File: config.mk
export PLATFORM = asap7
export DESIGN_NAME = logic_gate_sweeper
export DESIGN_NICKNAME = d
export VERILOG_FILES = /design/src/rtl/logic_gate_sweeper_pkg.sv /design/src/rtl/logic_gate_sweeper_op.sv /design/src/rtl/logic_gate_sweeper.sv
export SDC_FILE = /design/constraint.sdc
export NUM_CORES = 1
export LEC_CHECK = 0
export BUFFER_PORTS_ARGS = -buffer_cell BUFx2_ASAP7_75t_R
export CAP_MARGIN = 25
export CELL_PAD_IN_SITES_DETAIL_PLACEMENT = 1
export CELL_PAD_IN_SITES_GLOBAL_PLACEMENT = 1
export CORE_MARGIN = 1
export CORE_UTILIZATION = 46
export CORNER = TC
export CTS_CLUSTER_SIZE = 40
export DETAILED_ROUTE_END_ITERATION = 6
export GPL_ROUTABILITY_DRIVEN = 1
export MAX_ROUTING_LAYER = M5
export PLACE_DENSITY_LB_ADDON = 0.15
export SKIP_CTS_REPAIR_TIMING = 1
export SYNTH_ARGS = -nofsm -noshare
export SYNTH_HDL_FRONTEND = slang
export SYNTH_SLANG_ARGS = --single-unit
File: constraint.sdc
# times in ps, capacitances in fF
create_clock -name clk -period 680 [get_ports clk]
set_input_delay 68 -clock clk [delete_from_list [all_inputs] [get_ports clk]]
set_output_delay 68 -clock clk [all_outputs]
set_load 2 [all_outputs]
File: src/rtl/logic_gate_sweeper_pkg.sv
// Shared op encodings and FSM states for the logic gate sweeper.
package logic_gate_sweeper_pkg;

   localparam logic [2:0] OP_AND   = 3'd0;
   localparam logic [2:0] OP_OR    = 3'd1;
   localparam logic [2:0] OP_NAND  = 3'd2;
   localparam logic [2:0] OP_NOR   = 3'd3;
   localparam logic [2:0] OP_XOR   = 3'd4;
   localparam logic [2:0] OP_XNOR  = 3'd5;
   localparam logic [2:0] OP_NOT_A = 3'd6;
   localparam logic [2:0] OP_BUF_A = 3'd7;

   typedef enum logic [1:0] {
      ST_IDLE  = 2'd0,
      ST_SWEEP = 2'd1,
      ST_DRAIN = 2'd2
   } state_t;

endpackage

File: src/rtl/logic_gate_sweeper_op.sv
// Combinational bitwise logic unit: per-bit gate primitives followed by an op mux.
module logic_op_comb
   import logic_gate_sweeper_pkg::*;
#(
   parameter int unsigned WIDTH = 1,
   parameter int unsigned OPW   = 3
) (
   input  logic [OPW-1:0]   op,
   input  logic [WIDTH-1:0] a,
   input  logic [WIDTH-1:0] b,
   output logic [WIDTH-1:0] s
);

   logic [WIDTH-1:0] and_w;
   logic [WIDTH-1:0] or_w;
   logic [WIDTH-1:0] xor_w;
   logic [WIDTH-1:0] not_w;

   for (genvar i = 0; i < WIDTH; i++) begin : g_bit
      and u_and (and_w[i], a[i], b[i]);
      or  u_or  (or_w[i],  a[i], b[i]);
      xor u_xor (xor_w[i], a[i], b[i]);
      not u_not (not_w[i], a[i]);
   end

   always_comb begin
      s = '0;
      case (op)
         OP_AND:   s = and_w;
         OP_OR:    s = or_w;
         OP_NAND:  s = ~and_w;
         OP_NOR:   s = ~or_w;
         OP_XOR:   s = xor_w;
         OP_XNOR:  s = ~xor_w;
         OP_NOT_A: s = not_w;
         OP_BUF_A: s = a;
         default:  s = '0;
      endcase
   end

endmodule

File: src/rtl/logic_gate_sweeper.sv
// Registered two-operand logic unit: evaluates one direct pair, or sweeps every
// {a,b} combination and streams the results over a single-entry valid/ready register.
module logic_gate_sweeper
   import logic_gate_sweeper_pkg::*;
#(
   parameter int unsigned WIDTH = 1,
   parameter int unsigned OPW   = 3
) (
   input  logic             clk,
   input  logic             rst,
   input  logic [OPW-1:0]   op,
   input  logic             start,
   input  logic             in_valid,
   output logic             in_ready,
   input  logic [WIDTH-1:0] a,
   input  logic [WIDTH-1:0] b,
   output logic             out_valid,
   input  logic             out_ready,
   output logic [WIDTH-1:0] out_a,
   output logic [WIDTH-1:0] out_b,
   output logic [WIDTH-1:0] s,
   output logic             busy,
   output logic             done
);

   localparam int unsigned CW = 2 * WIDTH;

   state_t           state_q, state_d;
   logic [OPW-1:0]   op_q, op_d;
   logic [CW-1:0]    cnt_q, cnt_d;
   logic             out_valid_q, out_valid_d;
   logic [WIDTH-1:0] out_a_q, out_a_d;
   logic [WIDTH-1:0] out_b_q, out_b_d;
   logic [WIDTH-1:0] s_q, s_d;
   logic             done_q, done_d;

   logic             sweeping;
   logic             load_ok;
   logic             load;
   logic             in_ready_c;
   logic [OPW-1:0]   f_op;
   logic [WIDTH-1:0] f_a, f_b, f_s;

   // One evaluator shared by both modes; the sweep counter supplies operands while sweeping.
   assign sweeping = (state_q == ST_SWEEP);
   assign load_ok  = !out_valid_q || out_ready;
   assign f_op     = sweeping ? op_q : op;
   assign f_a      = sweeping ? cnt_q[CW-1:WIDTH] : a;
   assign f_b      = sweeping ? cnt_q[WIDTH-1:0] : b;

   logic_op_comb #(
      .WIDTH (WIDTH),
      .OPW   (OPW)
   ) u_op (
      .op (f_op),
      .a  (f_a),
      .b  (f_b),
      .s  (f_s)
   );

   always_comb begin
      state_d     = state_q;
      op_d        = op_q;
      cnt_d       = cnt_q;
      out_valid_d = out_valid_q && !out_ready;
      out_a_d     = out_a_q;
      out_b_d     = out_b_q;
      s_d         = s_q;
      done_d      = 1'b0;
      load        = 1'b0;
      in_ready_c  = 1'b0;

      case (state_q)
         ST_IDLE: begin
            in_ready_c = !start && load_ok;
            if (start) begin
               op_d    = op;
               cnt_d   = '0;
               state_d = ST_SWEEP;
            end else if (in_valid && in_ready_c) begin
               load = 1'b1;
            end
         end
         ST_SWEEP: begin
            if (load_ok) begin
               load = 1'b1;
               // Stop at all-ones instead of wrapping so the count stays on the last pair.
               if (cnt_q == '1) begin
                  state_d = ST_DRAIN;
               end else begin
                  cnt_d = cnt_q + 1'b1;
               end
            end
         end
         ST_DRAIN: begin
            if (out_valid_q && out_ready) begin
               state_d = ST_IDLE;
               done_d  = 1'b1;
            end
         end
         default: state_d = ST_IDLE;
      endcase

      if (load) begin
         out_valid_d = 1'b1;
         out_a_d     = f_a;
         out_b_d     = f_b;
         s_d         = f_s;
      end
   end

   always_ff @(posedge clk or posedge rst) begin
      if (rst) begin
         state_q     <= ST_IDLE;
         op_q        <= '0;
         cnt_q       <= '0;
         out_valid_q <= 1'b0;
         out_a_q     <= '0;
         out_b_q     <= '0;
         s_q         <= '0;
         done_q      <= 1'b0;
      end else begin
         state_q     <= state_d;
         op_q        <= op_d;
         cnt_q       <= cnt_d;
         out_valid_q <= out_valid_d;
         out_a_q     <= out_a_d;
         out_b_q     <= out_b_d;
         s_q         <= s_d;
         done_q      <= done_d;
      end
   end

   // Held low during reset so every output reads 0 while rst is asserted.
   assign in_ready  = in_ready_c && !rst;
   assign out_valid = out_valid_q;
   assign out_a     = out_a_q;
   assign out_b     = out_b_q;
   assign s         = s_q;
   assign busy      = (state_q != ST_IDLE);
   assign done      = done_q;

endmodule
# Yosys cells after proc, flatten, opt, wreduce, memory -nomap -nowiden
# Cells that the tools add are included.
word_totals:
  word_cells: 69
  romBits: 0
  n_memories: 0
  reg_bits: 12
  latch_bits: 0
  ram_bits: 0
  output_inout_bits: 7
op_classes:
  mux: 21
  n_addsub: 1
  n_bitwise: 7
  n_reduce_logical: 17
  div_mod_pow: 0
  mul: 0
  n_eq_ne: 15
  shifts: 0
  magnitude_cmp: 0
op_table:
  columns: ["operator", "n"]
  rows:
  - ["two-way mux 2 bit", 7]
  - ["== test 3 bit (second input constant)", 4]
  - ["two-way mux 1 bit", 9]
  - ["case mux 1 bit (8 select lines)", 1]
  - ["AND reduction 4 bit", 2]
  - ["== test 3 x 2 -> 1 bit (second input constant)", 2]
  - ["!= test 2 bit (second input constant)", 3]
  - ["case mux 2 bit (3 select lines)", 1]
  - ["logical AND 1 bit", 5]
  - ["== test 2 bit (second input constant)", 2]
  - ["logical NOT 1 bit", 4]
  - ["!= test 2 x 1 -> 1 bit (second input constant)", 2]
  - ["NOT 1 bit", 4]
  - ["case mux 2 bit (2 select lines)", 1]
  - ["nonzero test 2 bit", 2]
  - ["== test 3 x 1 -> 1 bit (second input constant)", 1]
  - ["logical NOT 3 bit", 1]
  - ["two-way mux 3 bit", 1]
  - ["adder 2 x 1 -> 2 bit (second input constant)", 1]
  - ["== test 2 x 1 -> 1 bit (second input constant)", 1]
  - ["logical NOT 2 bit", 1]
  - ["case mux 1 bit (2 select lines)", 1]
  - ["AND reduction 2 bit", 1]
  - ["bitwise AND 1 bit", 1]
  - ["3 further kinds", 3]

# Longest topological paths before layout
# Gate-level depths: netlist (run 1).
depth:
  word_depth: 8
  ltp_mapped: 7
  depth_no_buf: 6

# Cells and area by module
# From an unflattened synthesis (run 1), not the netlist that was laid out.
unflattened:
  cells_unflattened: 91
  hier_area_um2: 11.620
modules_own_cells:
  columns: ["module", "seq_area_each_um2", "instances", "area_each_um2", "cells_each"]
  rows:
  - ["logic_gate_sweeper", 4.549, 1, 10.046, 74]
  - ["logic_op_comb", 0.000, 1, 1.575, 17]

# Worst setup path after synthesis (run 1)
# OpenSTA, ideal clock, no wires.
synth_path:
  kind: "register to register"
  startpoint: "register state_q[1]"
  endpoint: "register s_q, in the netlist s"
  path_buffers: 1
  path_slack_ps: 428.4
  t_arrival_ps: 232.0
  stages_incl_launch_ff: 7
  setup_time_ps: 19.6
  path_cell_list: "DFFASRHQNx1 -> BUFx6f -> AND2x2 -> OA21x2 -> AO21x1 -> XNOR2x2 -> OA211x2"
synth_via:
  elab_chain_cells: 5
  word_cells_on_any_way: 22
  classes_between: "8 x eq/ne; 5 x mux; 7 x bitwise; 2 x reduce/logical"
synth_rtl:
  columns: ["item", "line", "text"]
  rows:
  - ["start, declared", "logic_gate_sweeper.sv:28", "state_t state_q, state_d;"]
  - ["start signal, assigned", "logic_gate_sweeper.sv:123", "state_q <= state_d;"]
  - ["== test 2 x 1 -> 1 bit", "logic_gate_sweeper.sv:45, logic_gate_sweeper.sv:73", null]
  - ["two-way mux 1 bit (on tied branches)", "logic_gate_sweeper.sv:48, logic_gate_sweeper.sv:49", null]
  - ["XOR 1 bit, or another cell as far along", "logic_gate_sweeper_op.sv:22", "xor u_xor (xor_w[i], a[i], b[i]);"]
  - ["NOT 1 bit (on tied branches)", "logic_gate_sweeper_op.sv:34, logic_gate_sweeper_op.sv:31, logic_gate_sweeper_op.sv:32", null]
  - ["case mux 1 bit (8 select lines)", "logic_gate_sweeper_op.sv:28", "case (op)"]
  - ["end signal, assigned", "logic_gate_sweeper.sv:120", "s_q <= '0;"]
  - ["end signal, assigned", "logic_gate_sweeper.sv:129", "s_q <= s_d;"]
  - ["end, declared", "logic_gate_sweeper.sv:34", "logic [WIDTH-1:0] s_q, s_d;"]
# Parallel ways exist; a longest one is shown, timed or not.
# A chain may end at the register's enable or synchronous reset.

# Worst setup path in the final report (run 1)
layout_path:
  startpoint: "register state_q[1]"
  endpoint: "output in_ready"
layout_via:
  elab_chain_cells: 3
layout_rtl:
  columns: ["item", "line", "text"]
  rows:
  - ["logical NOT 2 bit", "logic_gate_sweeper.sv:73", "case (state_q)"]
  - ["two-way mux 1 bit", "logic_gate_sweeper.sv:73", null]
  - ["logical AND 1 bit", "logic_gate_sweeper.sv:135", "assign in_ready = in_ready_c && !rst;"]
  - ["end, declared", "logic_gate_sweeper.sv:14", "output logic in_ready,"]
# Every way passes these cells.

==> metrics.csv, run 1 <==
metric,value,unit
start_util,49.0,%
grt_start_max_net_pins,14,
crit_fanout,13,
path_cells,"AND5x1, BUFx2",
die_x,7.13,µm
finalHoldViolations,0,
slew_viol_final,0,
ys_top_cells_by_area,"DFFASRHQNx1, NAND2x1, OA21x2",
syn_to_final_growth,20.4,%
cts_root_buffer,BUFx2,
clk_pin_slew_worst_paths,23,ps
grt_usage,8.56,%
nets,129,
route.m3.wl,118,µm
io_pins,17,
routed_wl,245,µm
ys_ff_latch,12,
fin_area,14.6,µm²
outcome,completed,
p_int,82.9,µW
finalCritPeriodShare,45.4,%
row_count,18,
slowest_stage,DFFASRHQNx1,
power.density,9830,nW/µm²
avgRoutedWirePerCell,1.60,µm
yosysSeqAreaShare,37.6,%
switching_power,60.2,µW
yosysWarnings,1,
reg2reg_setup_slack,381,ps
clk_latency,41,ps
ys.flop_type,DFFASRHQNx1,
grt-ovfl-total,0,
numCtsBuffers,3,
r2r-start,state_q[1],
vias,877,
placed_area,14.3,µm²
viasPerCell,5.73,
min_path_cells,2,
h-tree-depth,1,
diodes,0,
worstPathRequired,612,ps
synth-async-reset-ratio,100,%
detail_route.first_pass.iterations,3,
cts_max_path_buffers,2,
yosys.area.top_type,DFFASRHQNx1,
synth.distinct_cells,30,
synth.cell_area,12.1,µm²
min_from,op[2],
skew,3.56,ps
total_power,143,µW
post-route-min-period,309,ps
synth_top_cell_area_share,37.6,%
crit_arrival,241,ps
synthCells,91,
reg2reg_to,s,
holdPathEnd,op_q[2],
ant_nets,0,
avgSynthCellArea,0.133,µm²
slew-limit-headroom,58.4,%
hpwl,193,µm
m2Wirelength,100,µm
worstRegToRegCells,6,
fin_util,59.0,%
fmax,3.24,GHz
setup_tns,0,ps
gp_congestion,0.514,
clockPowerShare,7.8,%
drt_iter0_drc,23,
critPathCaptureType,primary output,
hold_path.class,in -> reg,
p_leak,0.00905,µW
max_stage_delay,116,ps
worst_setup_path_start_kind,flip-flop,
maxCapViolCount,0,
dieHeight,7.13,µm
grt_pass1_wl,419,µm
tightestPinTransition,133,ps
grt_pass1_vias,868,
drc_errors,0,
die_area,50.8,µm²
cts.sinks,12,
rsz0062_at_grt,no,
synth_common_cells,"DFFASRHQNx1, NAND2x1, INVx1",
wl_m4,18,µm
seqPwrFrac,35.2,%
nFillCells,206,
portBuffers,16,
coreArea,24.7,µm²
ir_worst_vdd,2980,µV
combPwrFrac,57.0,%
setup_viol,0,
swShare,42.1,%
criticalPathCategory,reg -> out,
drive_above_1_share,35.9,%
tritoncts,built,
-- cells in the final DEF (no fill, tap or decap), types with 2 or more instances in the layout --
cell	synthesis	routed
BUFx2	1	19
NAND2x1	12	12
DFFASRHQNx1	12	12
TIEHIx1	1	12
INVx1	10	10
AO21x1	9	9
OA21x2	8	8
NOR2x1	5	5
OA211x2	4	4
OR3x1	3	3
AND4x1	3	3
OR2x2	2	2
AOI21x1	2	2
OR4x1	2	2
-- critical path: cells and delay by family, from the launching register on --
kind	cells	cell delay [ps]
flops	1	116
buf+inv	1	23
simple gates	1	58
-- through the flow --
stage / std cells / setup WS [ps] / hold slack (ps)
after floorplan: 102 / 428 / 56.0
after global routing: 153 / 364 / 47.2
after detailed placement: 150 / 382 / 59.5
after CTS: 153 / 372 / 48.4
final: 153 / 371 / 49.2
after global placement: 150 / 389 / 58.1
-- power by group through the flow --
stage / clock network (µW) / logic (µW) / registers [µW]
2_1_floorplan: 0 / 78.8 / 43.7
3_3_place_gp: 0 / 79.7 / 50.3
3_5_place_dp: 0 / 81.3 / 50.9
4_1_cts: 11.2 / 81.6 / 50.4
5_1_grt: 12.0 / 85.4 / 51.6
6_report: 11.2 / 81.5 / 50.3
-- logic make-up (layout without fill, tap and decap cells) --
logic type | after synthesis | after routing | synth area share [%]
buffers and inverters | 17 | 32 | 9.17
other | 1 | 12 | 0.362
DFF | 12 | 12 | 37.6
xor gates and xnor gates | 4 | 4 | 5.55
and+or+nand+nor | 33 | 33 | 27.3
AOI/OAI and AO/OA | 24 | 24 | 20.0
-- metal layers --
| metal | part of all wire, % | global-route usage [%] |
|---|---|---|
| M7 | 0 | - |
| M2 | 41 | 15.8 |
| M6 | 0 | - |
| M5 | 2.9 | 2.39 |
| M4 | 7.3 | 1.75 |
| M3 | 48 | 12.2 |
-- sequential cells by signal, summed over array words and instances (netlist names) --
| name | cells |
|---|---|
| out_b | 1 |
| s | 1 |
| out_a | 1 |
| state_q | 2 |
| out_valid | 1 |
| cnt_q | 2 |
| done | 1 |
| op_q | 3 |
-- worst max-delay path by stage --
stage	from	end	slack, ps	depth (start not counted)
detailed placement	state_q[1]	s	382	6
global placement	state_q[1]	s	389	6
CTS	state_q[1]	in_ready	372	2
global route	state_q[1]	in_ready	364	2
floorplan	state_q[1]	s	428	6
finish	state_q[1]	in_ready	371	2
-- cell type report --
cell class | count | area (µm²) | area share (%)
Tap cell | 36 | 1.05 | 7.21
Tie cell | 12 | 0.525 | 3.61
Multi-Input combinational cell | 61 | 6.39 | 43.9
Sequential cell | 12 | 4.55 | 31.3
Clock buffer | 3 | 0.219 | 1.50
Inverter | 13 | 0.656 | 4.51
Timing Repair Buffer | 16 | 1.17 | 8.02
Note: power is estimated with default switching activity, not from simulation.
==> inputs of run 2 (changes only) <==
ABC_AREA = 1   (was default)
CORE_UTILIZATION = 39   (was 46)
clock period = 270 ps   (was 680 ps; I/O delays follow)
==> run 2 against run 1 <==
Utilization decreased by 7.5 points. Highest routed layer unchanged. Clock skew decreased by 1.5 ps. Setup slack got worse by 350 ps. Hold slack got worse by 44 ps. Cell area increased by 8.4%.
==> metrics.csv, run 2 <==
metric,value,unit,change
combPwrFrac,70.4,%,+13 points
setup_viol,0,,unchanged
slew-limit-headroom,76.7,%,+18 points
finalHoldViolations,0,,unchanged
crit_arrival,277,ps,+36 ps
synth-async-reset-ratio,100,%,unchanged
h-tree-depth,1,,unchanged
dieHeight,7.74,µm,+8.7%
yosysWarnings,1,,unchanged
gp_congestion,0.497,,-3.3%
top_regs,"op_q (3), cnt_q (2), state_q (2)",,
yosys.area.top_type,DFFASRHQNx1,,
avgRoutedWirePerCell,1.29,µm,-19%
skew,2.06,ps,-1.50 ps
viasPerCell,4.97,,-13%
power.density,28700,nW/µm²,+190%
worstRegToRegCells,10,,+4
syn_to_final_growth,22.7,%,
nets,139,,+7.8%
layout.cells.most_common,BUFx2,,
cts.sinks,12,,unchanged
fin_area,15.8,µm²,+8.4%
dp_slack,14.3,ps,-368 ps
avgSynthCellArea,0.135,µm²,+1.9%
clk_pin_slew_worst_paths,22,ps,about the same
ir_worst_vdd,10500,µV,+250%
vias,830,,-5.4%
die_area,59.9,µm²,+18%
hpwl,186,µm,-3.2%
cp_top_family,simple AND/OR/NAND/NOR gates,,
outcome,completed,,
crit_fanout,8,,-5
fmax,3.95,GHz,
switching_power,226,µW,+280%
grt_usage,6.63,%,-1.9 points
cts_root_buffer,BUFx2,,
largest_reg_flops,3,,unchanged
placed_cells,163,,+8.7%
detail_route.first_pass.iterations,2,,-1
clockPowerShare,6.2,%,-1.6 points
cts_max_path_buffers,2,,unchanged
synth.distinct_cells,24,,-20%
drt_iter0_drc,18,,-22%
tightestPinTransition,74.4,ps,-58.8 ps
worst_setup_path_start_kind,flip-flop,,
critPathCaptureType,flip-flop,,
maxCapViolCount,0,,unchanged
criticalPathCategory,reg -> reg,,
cp_num_buf_inv,3,,+2
post-route-min-period,253,ps,
diodes,0,,unchanged
swShare,50.0,%,+7.9 points
drive_above_1_share,37.8,%,+1.9 points
rsz0062_at_grt,no,,
row_count,20,,+2
yosysSeqAreaShare,35.4,%,-2.3 points
setup_ws,16.8,ps,-355 ps
layout.cells.non_filler,167,,+9.2%
path_cells,"BUFx6f, INVx8, NOR2x2, NAND2x2, NAND2x2, AOI21x1, INVx1, NAND2x1, AOI21x1, OAI21x1",,
hold_path.class,in -> async,,
regMostFlops,op_q,,
placed_area,15.5,µm²,+8.0%
finalCritPeriodShare,93.8,%,
coreArea,30.6,µm²,+24%
start_util,42.0,%,-7.0 points
drc_errors,0,,unchanged
portBuffers,16,,unchanged
ys.flop_type,DFFASRHQNx1,,
seqPwrFrac,23.4,%,-12 points
routed_wl,216,µm,-12%
grt_pass1_vias,860,,-0.92%
p_leak,0.0100,µW,+11%
synth.cell_area,12.9,µm²,+6.4%
total_power,453,µW,+220%
max_stage_delay,62,ps,-54 ps
synth_top_cell_area_share,35.4,%,-2.3 points
worstPathRequired,294,ps,-318 ps
slowest_stage,DFFASRHQNx1,,
grt-ovfl-total,0,,unchanged
clk_latency,41,ps,about the same
setup_tns,0,ps,unchanged
final_cell_mix,"BUFx2, INVx1, DFFASRHQNx1, TIEHIx1, OAI21x1",,
numCtsBuffers,3,,unchanged
ant_nets,0,,unchanged
tritoncts,built,,
yosysMostFrequentCell,INVx1,,
ys_ff_latch,12,,unchanged
slew_viol_final,0,,unchanged
ys_top_cells_by_area,"DFFASRHQNx1, OAI21x1, NAND2x1",,
grt_pass1_wl,374,µm,-11%
io_pins,17,,unchanged
synthCells,95,,+4.4%
cp.depth,10,,+8
grt_start_max_net_pins,13,,-1
synth_common_cells,"INVx1, DFFASRHQNx1, OAI21x1",,
p_int,226,µW,+170%
die_x,7.74,µm,+8.7%
-- run 2: changes by cell type after synthesis, moves of 4 or more --
| cell | before | now |
|---|---|---|
| OA21x2 | 8 | 2 |
| NAND2x2 | 1 | 5 |
| AO21x2 | 0 | 4 |
| NOR2x2 | 0 | 5 |
| OAI21x1 | 0 | 10 |
-- run 2: stage by stage --
step | util, % | hold WS (ps)
after floorplan | - | 23.8
after global placement | 50.6 | 48.1
after detailed placement | 50.6 | 48.3
after CTS | 51.3 | -0.720
after global routing | 51.5 | 4.29
final | 51.5 | 5.33
-- run 2: cell families after synthesis --
logic type | Yosys count | synth area share [%]
flops | 12 | 35.4
simple gates | 33 | 28.1
compound gates | 27 | 22.4
buf+inv | 21 | 12.5
xor+xnor | 1 | 1.25
other cells | 1 | 0.340
-- run 2: worst reg2reg max path: stages, from the launching register on --
cell	delay (ps)
DFFASRHQNx1	62
BUFx6f	29
INVx8	13
NOR2x2	21
NAND2x2	22
NAND2x2	17
AOI21x1	19
INVx1	13
NAND2x1	13
AOI21x1	13
OAI21x1	14
-- run 2: layout make-up --
class                           instances  area (µm²)
Timing Repair Buffer                   21        1.65
Clock buffer                            3       0.219
Fill cell                             221        14.8
Inverter                               18        1.01
Tie cell                               12       0.525
Multi-Input combinational cell         61        6.66
Tap cell                               40        1.17
Sequential cell                        12        4.55
-- run 2: layer usage --
metal,vias up,global-route usage (%),part of all wire (%),wire length (µm)
M1,350,-,-,-
M2,447,10.9,40,87
M3,22,9.90,50,107
M4,11,1.61,3.7,8
M5,0,2.58,5.6,12
M6,0,-,0,0
M7,-,-,0,0
-- run 2: power groups by stage --
| stage | logic, µW | registers, µW | clock network [µW] |
|---|---|---|---|
| floorplan | 295 | 107 | 0 |
| global placement | 319 | 107 | 0 |
| detailed placement | 323 | 108 | 0 |
| CTS | 323 | 106 | 28.9 |
| global route | 338 | 107 | 30.6 |
| finish | 319 | 106 | 28.1 |
-- run 2: path summary, 6_finish.rpt --
path	start	to	slack, ps
worst max-delay path	state_q[1]	s	17
worst min-delay path	rst	out_b	5
worst max register to register	state_q[1]	s	17
worst min register to register	out_valid	out_valid	65
max in group asynchronous	rst	state_q[0]	247
min in group clk	op[1]	op_q[1]	6
